<file path="src/rtl/posit_weight_serializer_if.sv">
`default_nettype none
// posit_weight_serializer_if: config, parallel-word and serial-stream signals
// of the posit weight serializer. Rev 1.0
interface posit_weight_serializer_if #(
  parameter int MAX_PREC   = 8,
  parameter int PREC_WIDTH = 4
);
  logic                  cfg_set;
  logic [PREC_WIDTH-1:0] cfg_prec;
  logic                  cfg_ready;
  logic [MAX_PREC-1:0]   w_in;
  logic                  w_in_valid;
  logic                  w_in_ready;
  logic                  w;
  logic                  valid;
  logic                  last;
  logic                  set;
  logic [PREC_WIDTH-1:0] precision;

  modport master (
    output cfg_set, cfg_prec, w_in, w_in_valid,
    input  cfg_ready, w_in_ready, w, valid, last, set, precision
  );

  modport slave (
    input  cfg_set, cfg_prec, w_in, w_in_valid,
    output cfg_ready, w_in_ready, w, valid, last, set, precision
  );
endinterface
`default_nettype wire

</file>
<file path="src/rtl/posit_weight_serializer.sv">
`default_nettype none
// posit_weight_serializer: MSB-first bit-serial transmitter for posit weights
// with a one-cycle precision pulse and a holding register for gapless words. Rev 1.0
module posit_weight_serializer #(
  parameter int MAX_PREC   = 8,
  parameter int PREC_WIDTH = 4
) (
  input logic                      clk,
  input logic                      rst,
  posit_weight_serializer_if.slave bus
);
  localparam logic [PREC_WIDTH-1:0] PREC_MAX = PREC_WIDTH'(MAX_PREC);
  localparam logic [PREC_WIDTH-1:0] PREC_MIN = PREC_WIDTH'(2);
  localparam logic [PREC_WIDTH-1:0] PREC_ONE = PREC_WIDTH'(1);

  typedef enum logic [1:0] {
    IDLE  = 2'd0,
    CFG   = 2'd1,
    SHIFT = 2'd2
  } state_t;

  state_t                state;
  state_t                state_n;
  logic [MAX_PREC-1:0]   shreg;
  logic [MAX_PREC-1:0]   hold_data;
  logic [MAX_PREC-1:0]   load_word;
  logic [PREC_WIDTH-1:0] count;
  logic [PREC_WIDTH-1:0] prec_active;
  logic [PREC_WIDTH-1:0] prec_clamped;
  logic                  hold_valid;
  logic                  cfg_go;
  logic                  drain;
  logic                  take;
  logic                  load;
  logic                  shift_done;
  logic                  in_ready;

  always_ff @(posedge clk or posedge rst) begin
    if (rst) begin
      state <= IDLE;
    end else begin
      state <= state_n;
    end
  end

  always_comb begin
    state_n    = state;
    drain      = 1'b0;
    shift_done = (state == SHIFT) && (count == '0);
    // Configuration has priority over any word waiting in IDLE.
    cfg_go     = (state == IDLE) && !hold_valid && bus.cfg_set;
    case (state)
      IDLE:    drain = hold_valid;
      SHIFT:   drain = shift_done && hold_valid;
      default: drain = 1'b0;
    endcase
    in_ready = (state != CFG) && !cfg_go && (!hold_valid || drain);
    take     = bus.w_in_valid && in_ready;
    // Without a held word, an accepted word bypasses straight into the shifter.
    load     = drain || (take && !hold_valid && ((state == IDLE) || shift_done));
    case (state)
      IDLE: begin
        if (cfg_go) begin
          state_n = CFG;
        end else if (load) begin
          state_n = SHIFT;
        end
      end
      CFG:     state_n = IDLE;
      SHIFT: begin
        if (shift_done && !load) begin
          state_n = IDLE;
        end
      end
      default: state_n = IDLE;
    endcase
  end

  always_comb begin
    prec_clamped = bus.cfg_prec;
    if (bus.cfg_prec < PREC_MIN) begin
      prec_clamped = PREC_MIN;
    end else if (bus.cfg_prec > PREC_MAX) begin
      prec_clamped = PREC_MAX;
    end
  end

  // Left-align the posit so its MSB sits at the top of the shifter.
  assign load_word = (drain ? hold_data : bus.w_in) << (PREC_MAX - prec_active);

  always_ff @(posedge clk or posedge rst) begin
    if (rst) begin
      shreg       <= '0;
      hold_data   <= '0;
      hold_valid  <= 1'b0;
      count       <= '0;
      prec_active <= PREC_MAX;
    end else begin
      if (cfg_go) begin
        prec_active <= prec_clamped;
      end
      if (load) begin
        shreg <= load_word;
        count <= prec_active - PREC_ONE;
      end else if (state == SHIFT) begin
        shreg <= {shreg[MAX_PREC-2:0], 1'b0};
        count <= count - PREC_ONE;
      end
      if (take && !(load && !drain)) begin
        hold_data  <= bus.w_in;
        hold_valid <= 1'b1;
      end else if (drain) begin
        hold_valid <= 1'b0;
      end
    end
  end

  assign bus.cfg_ready  = (state == IDLE) && !hold_valid;
  assign bus.w_in_ready = in_ready;
  assign bus.valid      = (state == SHIFT);
  assign bus.w          = (state == SHIFT) && shreg[MAX_PREC-1];
  assign bus.last       = (state == SHIFT) && (count == '0);
  assign bus.set        = (state == CFG);
  assign bus.precision  = prec_active;

endmodule
`default_nettype wire

</file>
<file path="src/flat_wrapper.sv">
// flat-port wrapper written by rule: the top's interface ports become plain ports
module posit_weight_serializer_flat 
#(
  parameter int MAX_PREC   = 8,
  parameter int PREC_WIDTH = 4
)
  (clk, rst, bus_cfg_set, bus_cfg_prec, bus_w_in, bus_w_in_valid, bus_cfg_ready, bus_w_in_ready, bus_w, bus_valid, bus_last, bus_set, bus_precision);
  posit_weight_serializer_if #(.MAX_PREC(MAX_PREC), .PREC_WIDTH(PREC_WIDTH)) bus_i ();
  input logic clk;
  input logic rst;
  input wire logic [$bits(bus_i.cfg_set)-1:0] bus_cfg_set;
  input wire logic [$bits(bus_i.cfg_prec)-1:0] bus_cfg_prec;
  input wire logic [$bits(bus_i.w_in)-1:0] bus_w_in;
  input wire logic [$bits(bus_i.w_in_valid)-1:0] bus_w_in_valid;
  output wire logic [$bits(bus_i.cfg_ready)-1:0] bus_cfg_ready;
  output wire logic [$bits(bus_i.w_in_ready)-1:0] bus_w_in_ready;
  output wire logic [$bits(bus_i.w)-1:0] bus_w;
  output wire logic [$bits(bus_i.valid)-1:0] bus_valid;
  output wire logic [$bits(bus_i.last)-1:0] bus_last;
  output wire logic [$bits(bus_i.set)-1:0] bus_set;
  output wire logic [$bits(bus_i.precision)-1:0] bus_precision;
  assign bus_i.cfg_set = bus_cfg_set;
  assign bus_i.cfg_prec = bus_cfg_prec;
  assign bus_i.w_in = bus_w_in;
  assign bus_i.w_in_valid = bus_w_in_valid;
  assign bus_cfg_ready = bus_i.cfg_ready;
  assign bus_w_in_ready = bus_i.w_in_ready;
  assign bus_w = bus_i.w;
  assign bus_valid = bus_i.valid;
  assign bus_last = bus_i.last;
  assign bus_set = bus_i.set;
  assign bus_precision = bus_i.precision;
  posit_weight_serializer #(.MAX_PREC(MAX_PREC), .PREC_WIDTH(PREC_WIDTH)) u_core (.clk(clk), .rst(rst), .bus(bus_i));
endmodule
</file>
<file path="config.mk">
export PLATFORM = ihp-sg13g2
export DESIGN_NAME = posit_weight_serializer_flat
export DESIGN_NICKNAME = d
export VERILOG_FILES = /design/src/rtl/posit_weight_serializer_if.sv /design/src/rtl/posit_weight_serializer.sv /design/src/flat_wrapper.sv
export SDC_FILE = /design/constraint.sdc
export NUM_CORES = 1
export LEC_CHECK = 0
export BUFFER_PORTS_ARGS = -buffer_cell sg13g2_buf_2
export CAP_MARGIN = 20
export CORE_UTILIZATION = 47
export CTS_BUF_LIST = sg13g2_buf_8
export DETAILED_ROUTE_END_ITERATION = 8
export HOLD_SLACK_MARGIN = 0.02
export PLACE_DENSITY = 0.68
export SLEW_MARGIN = 0
export SYNTH_ARGS = -nofsm -noshare
export SYNTH_HDL_FRONTEND = slang
export SYNTH_SLANG_ARGS = --single-unit
export TNS_END_PERCENT = 10
</file>
<file path="constraint.sdc">
create_clock -name clk -period 3.8 [get_ports clk]
set_input_delay 0.76 -clock clk [delete_from_list [all_inputs] [get_ports clk]]
set_output_delay 0.76 -clock clk [all_outputs]
set_load 0.05 [all_outputs]
</file>
After elaboration in Yosys (flattened, before gate mapping)
Index checks and enable logic that the tools add are counted.

storage, ports and cells
  output and inout bits = 10
  memories = 0
  bits in latches = 0
  bits in writable memories = 0
  logic and storage cells = 57
  register bits after elaboration = 27
  memory bits (read-only) = 0
  input port bits = 16

operators by class
  bitwise logic cells = 0
  reduce and logical (&&, ||, !) cells = 26
  shifts and indexed selects = 1
  $add $sub $neg = 3
  div/mod/pow operators = 0
  equality and inequality tests = 5
  $lt $le $gt $ge = 2
  multiplexer cells = 14
  multiply operators = 0

operator list
  operator             number
  $mux 8               3
  $mux 4               4
  $logic_and 1x1->1    13
  $shl 8x4->8          1
  $sub 4x1->4 const B  2
  $mux 2               3
  $logic_not 1->1      5
  $gt 4x4->1 const B   1
  $logic_not 4->1      1
  $lt 4x2->1 const B   1
  $ne 2x1->1 const B   2
  $pmux 2 s2           1
  $reduce_bool 2->1    2
  $sub 4x4->4 const A  1
  $logic_or 1x1->1     3
  $ne 3x1->1 const B   1
  $eq 2x1->1 const B   1
  $eq 2x2->1 const B   1
  $logic_not 2->1      1
  $mux 1               2
  $pmux 1 s2           1
  $reduce_and 2->1     1

Longest topological paths before layout
Gate-level depths: netlist of the first run.

  word-level depth = 14
  depth in mapped cells = 8
  mapped depth without buffers = 6

Worst setup path after synthesis of the first run
No wires, ideal clock.

  path type = register to output
  from = register u_core.state[1]
  to = output bus_last
  arrival time = 1273 ps
  required time = 3040 ps
  stages on the path, launching flop included = 6
  slack = 1767 ps
  path buffers = 1
  cell sequence = dfrbpq_1 buf_2 nor2b_2 nor2b_1 nand2b_1 nor3_1

between the ends
  cells in the longest elaborated chain, start to end = 2

ends and longest elaborated chain
  item                    RTL line                        RTL
  start, declared         posit_weight_serializer.sv:22   state_t state;
  start signal, assigned  posit_weight_serializer.sv:42   state <= state_n;
  $eq 2x2->1              posit_weight_serializer.sv:122  assign bus.last = (state == SHIFT) && (count == '0);
  $logic_and 1x1->1       posit_weight_serializer.sv:122
  end, declared           flat_wrapper.sv:19              output wire logic [$bits(bus_i.last)-1:0] bus_last;

No other way between the ends.

Worst setup path in the final report of the first run
Ends and elaborated chain as after synthesis.

==> results of run 1 <==
## area by class of cell
class                      instances  area (um2)  area share
clock inverter                     1        5.44     0.00150
inverter                          13        70.8      0.0195
clock buffer                       5         118      0.0324
sequential                        27        1320       0.364
multi-input combinational        160        1780       0.489
timing repair buffer              41         343      0.0943
## Yosys cell counts, drive strengths merged
cell type and count:
a21o 4, a21oi 10, a221oi 2, a22oi 4, and2 5, and4 1
buf 13, dfrbpq 27, inv 13, mux2 17, mux4 4, nand2 21
nand2b 13, nand3 8, nand3b 4, nand4 2, nor2 8, nor2b 9
nor3 7, o21ai 32, or2 2, or3 2, or4 3, xnor2 2
## cell usage in the layout (no fill, tap or decap), types with 2 or more instances in the layout
cell type | Yosys | layout
sg13g2_o21ai_1 | 32 | 32
sg13g2_dfrbpq_1 | 27 | 27
sg13g2_buf_2 | 4 | 25
sg13g2_nand2_1 | 21 | 21
sg13g2_mux2_1 | 17 | 17
sg13g2_buf_1 | 7 | 16
sg13g2_inv_1 | 13 | 14
sg13g2_nand2b_1 | 13 | 13
sg13g2_a21oi_1 | 9 | 9
sg13g2_nor2b_1 | 8 | 8
sg13g2_nor2_1 | 8 | 8
sg13g2_nand3_1 | 8 | 8
sg13g2_nor3_1 | 6 | 6
sg13g2_and2_1 | 5 | 5
sg13g2_buf_8 | 0 | 5
sg13g2_mux4_1 | 4 | 4
sg13g2_nand3b_1 | 4 | 4
sg13g2_a22oi_1 | 4 | 4
sg13g2_a21o_1 | 4 | 4
sg13g2_or4_1 | 3 | 3
sg13g2_or3_1 | 2 | 2
sg13g2_nand4_1 | 2 | 2
sg13g2_or2_1 | 2 | 2
sg13g2_a221oi_1 | 2 | 2
sg13g2_xnor2_1 | 2 | 2
## logic make-up (layout without fill, tap and decap cells)
group | after synthesis | in the layout
compound gates | 52 | 52
xor+xnor | 2 | 2
buf+inv | 26 | 60
flops | 27 | 27
mux | 21 | 21
simple gates | 85 | 85
## critical path: cells and delay by family (launching register included)
kind | cells | cell delay (ns)
AND/OR/NAND/NOR | 4 | 0.71
flip-flops | 1 | 0.22
buffers and inverters | 1 | 0.18
## path summary, 6_finish.rpt
kind	cells after the start	end	slack [ns]
worst max-delay path	5	bus_last	1.78
worst min-delay path	2	u_core.hold_data[4]	0.29
worst max register to register	8	u_core.shreg[7]	2.10
max in group asynchronous	4	u_core.shreg[0]	2.33
min in group asynchronous	2	u_core.bus.precision[0]	0.95
worst min register to register	2	u_core.hold_data[4]	0.29
## per-stage QoR
stage               total power, uW  cell area (um2)  hold slack [ns]  utilization
global route                   1400             3640            0.317        0.552
finish                         1320             3640            0.295        0.552
CTS                            1320             3640            0.298        0.552
global placement               1140             3510            0.279        0.533
floorplan                      1030             3290            0.263            -
detailed placement             1150             3510            0.288        0.533
## sequential cells by signal, indices dropped and copies added (netlist names)
| register | cells |
|---|---|
| u_core.hold_data | 8 |
| u_core.shreg | 8 |
| u_core.count | 4 |
| u_core.bus.precision | 4 |
| u_core.hold_valid | 1 |
| u_core.state | 2 |
## where the power goes
part	internal, uW	total (uW)	switching, uW
Sequential	544	600	56.0
Combinational	248	550	302
Clock	98.0	168	69.4
## per-layer routing
metal	global-route usage	share of wire
Metal3	0.102	0.43
Metal2	0.162	0.54
Metal5	0	0.0032
Metal4	0	0.024
==> impl_metrics.json, run 1 <==
{
  "timing.clock.skew_ns": 0.00269,
  "viasPerCell": 6.49,
  "postSynthAreaPerCell_um2": 15.4,
  "core_area_mm2": 0.00659,
  "cts_tree": "done",
  "crit_chain": "nor2b_2 -> nor2b_1 -> nand2b_1 -> nor3_1 -> buf_2",
  "place.detailed.instances": 241,
  "report.final.setup_viol": 0,
  "cts_hold_buffers": 0,
  "synth_mux_area_frac": 0.140,
  "initial_utilization": 0.498,
  "postRouteWirelength_um": 6180,
  "worstHoldPathType": "flip-flop to flip-flop",
  "antenna_cells": 0,
  "finalHoldViolations": 0,
  "synthToLayoutAreaGrowth_pct": 10.7,
  "cts_buf_count": 5,
  "reg2reg_from": "u_core.count[3]",
  "num_rows": 21,
  "synth-seq-area-share": 0.403,
  "final_max_tran_viols": 0,
  "dp.final_hpwl_um": 4800,
  "cts_num_sinks": 27,
  "clock_tree_root_driver_cell": "sg13g2_buf_8",
  "port_buffers": 25,
  "ys_top_cells_by_area": "sg13g2_dfrbpq_1 (40%), sg13g2_mux2_1 (9.4%), sg13g2_o21ai_1 (8.8%), sg13g2_mux4_1 (4.6%), sg13g2_nand2_1 (4.6%)",
  "combinational_family_with_the_most_area_after_synthesis": "simple AND/OR/NAND/NOR gates",
  "worst-endpoint-arrival_ns": 1.26,
  "grt_pass1_wl_um": 10000,
  "cells_after_synth": 213,
  "drtIter0Drc": 32,
  "vias": 1604,
  "detailroute.wirelength.metal3_um": 2660,
  "design.final.nets": 264,
  "tap_cells": 0,
  "vdd_ir_drop_max_mv": 5.19,
  "post_route_cells_drive_above_1_share": 0.134,
  "timing.final.crit_period_ns": 2.02,
  "final_period_util": 0.530,
  "die_width_um": 119,
  "initial_antenna_violation_count": 0,
  "cp_slowest_cell": "sg13g2_dfrbpq_1",
  "routabilityCongestion": 0.511,
  "ys_ff_latch": 27,
  "maxClockFrequency_mhz": 496,
  "nFillCells": 395,
  "grt.total_usage": 0.0640,
  "fin_tns_setup_ns": 0,
  "final-instance-count-excl-fill": 247,
  "mappedNetlistNets": 229,
  "setup.worst_path.class": "flip-flop to output port",
  "die-area_mm2": 0.0141,
  "grt_overflow_total": 0,
  "worst_skew_pair.late_latency_ns": 0.15,
  "grt_setup_unrepaired": "false",
  "worst_setup_path_end_kind": "output port",
  "yosys.area_share.xor_xnor": 0.00884,
  "crit_path_start_kind": "flip-flop",
  "crit_required_ns": 3.04,
  "power_density_mw_per_mm2": 363,
  "mappedNetlistArea_mm2": 0.00329,
  "drt-wirelength-per-cell_um": 25.0,
  "io_pins": 26,
  "worstPathMaxFanout": 8,
  "metal4_wirelength_um": 146,
  "max-clock-path-buffers": 2,
  "synth_cell_types": 29,
  "wirelength_metal2_um": 3360,
  "synthDominantCellAreaShare": 0.403,
  "grt_start_max_net_pins": 9,
  "h_tree_level_count": 2,
  "drv_cap": 0,
  "crit_path_start": "u_core.state[1]",
  "cts_resized": 0,
  "fp.dieH_um": 119,
  "pins_over_their_fanout_limit": 0,
  "clk_pin_slew_ns": 0.03,
  "drt_first_pass_iters": 4,
  "p_leak_uw": 0.199,
  "status": "completed",
  "max_slew_margin": 0.863,
  "post_synth_and_or_nand_nor_area_fraction": 0.236,
  "startpoint_of_the_most_critical_hold_path": "u_core.hold_data[4]",
  "detail-route-antenna-nets": 0,
  "route.detailed.drc": 0,
  "post_place_worst_slack_ns": 1.88,
  "yosys_warnings": 1,
  "synth_compound_gate_area_share": 0.155,
  "number_of_global_route_vias_before_repair": 1678,
  "cts_post_setup_buffers_inserted": 0,
  "netlist.top_cell.by_area": "sg13g2_dfrbpq_1",
  "post-route-worst-setup-slack_ns": 1.78,
  "timing_worst_slew_pin_value_ns": 0.343,
  "critical-path-max-stage-delay_ns": 0.22
}
(Power assumes the default switching activity.)
==> inputs of run 2 (changes only) <==
==> constraint.sdc (replaced) <==
create_clock -name clk -period 1.9 [get_ports clk]
set_input_delay 0.38 -clock clk [delete_from_list [all_inputs] [get_ports clk]]
set_output_delay 0.38 -clock clk [all_outputs]
set_load 0.05 [all_outputs]
==> run 2 against run 1 <==
  * Total power up 100%
  * Critical path depth grew 1
  * Clock power up 98%
  * Sequential cell count unchanged
  * Largest cell class unchanged
  * Register-to-register slack lost 1.7 ns
  * Setup slack lost 1.5 ns
==> impl_metrics.json, run 2 (synthesis results as in run 1) <==
{
  "max_slew_margin": 0.888,
  "crit_chain": "buf_1 -> nor2b_2 -> nor2b_1 -> nand2b_1 -> nor3_1 -> buf_2",
  "initial_antenna_violation_count": 0,
  "layout.cells.most_common": "sg13g2_o21ai_1",
  "pins_over_their_fanout_limit": 0,
  "critical-path-max-stage-delay_ns": 0.23,
  "fp.dieH_um": 119,
  "maxClockFrequency_mhz": 632,
  "comb_power_share": 0.424,
  "grt_pass1_wl_um": 10200,
  "reg2reg_from": "u_core.count[3]",
  "reg2reg_to": "u_core.hold_data[0]",
  "biggestRegsByFlops": "u_core.hold_data (8), u_core.shreg (8)",
  "grt_overflow_total": 0,
  "grt_setup_unrepaired": "false",
  "worst-endpoint-arrival_ns": 1.20,
  "synthToLayoutAreaGrowth_pct": 12.1,
  "grt_util_metal2": 0.162,
  "clock_tree_root_driver_cell": "sg13g2_buf_8",
  "power.internal_uw": 1800,
  "startpoint_of_the_most_critical_hold_path": "u_core.hold_data[4]",
  "drt_first_pass_iters": 4,
  "crit_required_ns": 1.52,
  "initial_utilization": 0.498,
  "timing_worst_slew_pin_value_ns": 0.282,
  "power_density_mw_per_mm2": 723,
  "worstPathMaxFanout": 7,
  "drv_cap": 0,
  "place.detailed.instances": 244,
  "cts_hold_buffers": 0,
  "antenna_cells": 0,
  "commonest_cells_after_routing_fill_and_taps_aside": "sg13g2_o21ai_1 (32), sg13g2_dfrbpq_1 (27), sg13g2_buf_2 (26)",
  "route.detailed.drc": 0,
  "grt.total_usage": 0.0633,
  "viasPerCell": 6.50,
  "setup.worst_path.class": "flip-flop to output port",
  "final_max_tran_viols": 0,
  "final_area_mm2": 0.00368,
  "io_pins": 26,
  "post_route_core_utilization": 0.559,
  "power.share.sequential": 0.451,
  "number_of_global_route_vias_before_repair": 1748,
  "status": "completed",
  "timing.clock.skew_ns": 0.00531,
  "routabilityCongestion": 0.501,
  "final_period_util": 0.833,
  "vdd_ir_drop_max_mv": 11.0,
  "global_route.usage.metal4": 0,
  "clk_pin_slew_ns": 0.03,
  "h_tree_level_count": 2,
  "p_leak_uw": 0.198,
  "dp.final_hpwl_um": 4860,
  "postRouteWirelength_um": 6120,
  "cts_num_sinks": 27,
  "port_buffers": 25,
  "fin_tns_setup_ns": 0,
  "report.final.setup_viol": 0,
  "max-clock-path-buffers": 2,
  "worst_setup_path_end_kind": "output port",
  "worst_skew_pair.late_latency_ns": 0.15,
  "crit_path_start_kind": "flip-flop",
  "die-area_mm2": 0.0141,
  "design.final.nets": 267,
  "detailed_place.area_mm2": 0.00356,
  "core_area_mm2": 0.00659,
  "post_route_cells_drive_above_1_share": 0.144,
  "netSwitchingPower_uw": 856,
  "hold_end": "u_core.hold_data[4]",
  "cts_buf_count": 5,
  "worstHoldPathType": "flip-flop to flip-flop",
  "drtIter0Drc": 114,
  "p_clk_frac": 0.125,
  "grt.metal3_usage": 0.0992,
  "hold-path-cell-count": 2,
  "power.switching_fraction": 0.322,
  "die_width_um": 119,
  "cts_post_setup_buffers_inserted": 0,
  "global_route.peak_usage_layer": "Metal2",
  "final-instance-count-excl-fill": 250,
  "tap_cells": 0,
  "worst-r2r-setup-slack_ns": 0.36,
  "num_rows": 21,
  "vias": 1626,
  "drt-wirelength-per-cell_um": 24.5,
  "detail-route-antenna-nets": 0,
  "cp_slowest_cell": "sg13g2_dfrbpq_1",
  "finalHoldViolations": 0,
  "grt_start_max_net_pins": 9,
  "post_place_worst_slack_ns": 0.375,
  "post-route-worst-setup-slack_ns": 0.317,
  "cts_resized": 0,
  "timing.final.crit_period_ns": 1.58,
  "number_of_cells_on_the_worst_reg_to_reg_path": 6,
  "cts_tree": "done"
}
==> run 2: critical path, delay by kind of cell, from the launching register on <==
| kind | cells | cell delay [ns] |
|---|---|---|
| simple gates | 4 | 0.52 |
| buf+inv | 2 | 0.32 |
| flops | 1 | 0.23 |
==> run 2: worst max path at each step <==
stage,slack [ns],startpoint,end,depth (start not counted)
after floorplan,0.25,u_core.state[1],bus_last,5
after global placement,0.44,u_core.count[3],u_core.hold_data[1],6
after detailed placement,0.38,u_core.count[3],u_core.hold_data[0],6
after CTS,0.30,u_core.state[0],bus_last,6
after global routing,0.14,u_core.state[0],bus_last,6
final,0.32,u_core.state[0],bus_last,6
==> run 2: routing by layer <==
| metal | vias up | routed length (um) |
|---|---|---|
| Metal1 | 845 | - |
| Metal2 | 746 | 3210 |
| Metal3 | 33 | 2710 |
| Metal4 | 2 | 183 |
| Metal5 | - | 19 |
==> run 2: layout make-up <==
class	count	area, um2
fillers	388	2910
multi-input cells	160	1780
flip-flops and latches	27	1320
repair buffers	44	390
clock buffers	5	118
inverters	13	70.8
clock inverters	1	5.44
==> run 2: through the flow <==
step,power (uW),hold slack [ns]
after floorplan,2070,0.263
after global placement,2320,0.275
after detailed placement,2320,0.284
after CTS,2660,0.294
after global routing,2830,0.309
final,2660,0.291
==> run 2: power groups by stage <==
stage	clock (uW)	sequential [uW]	combinational (uW)
final	332	1200	1130
after global routing	358	1220	1250
after CTS	339	1200	1120
after detailed placement	0	1210	1110
after global placement	0	1200	1110
after floorplan	0	1200	867
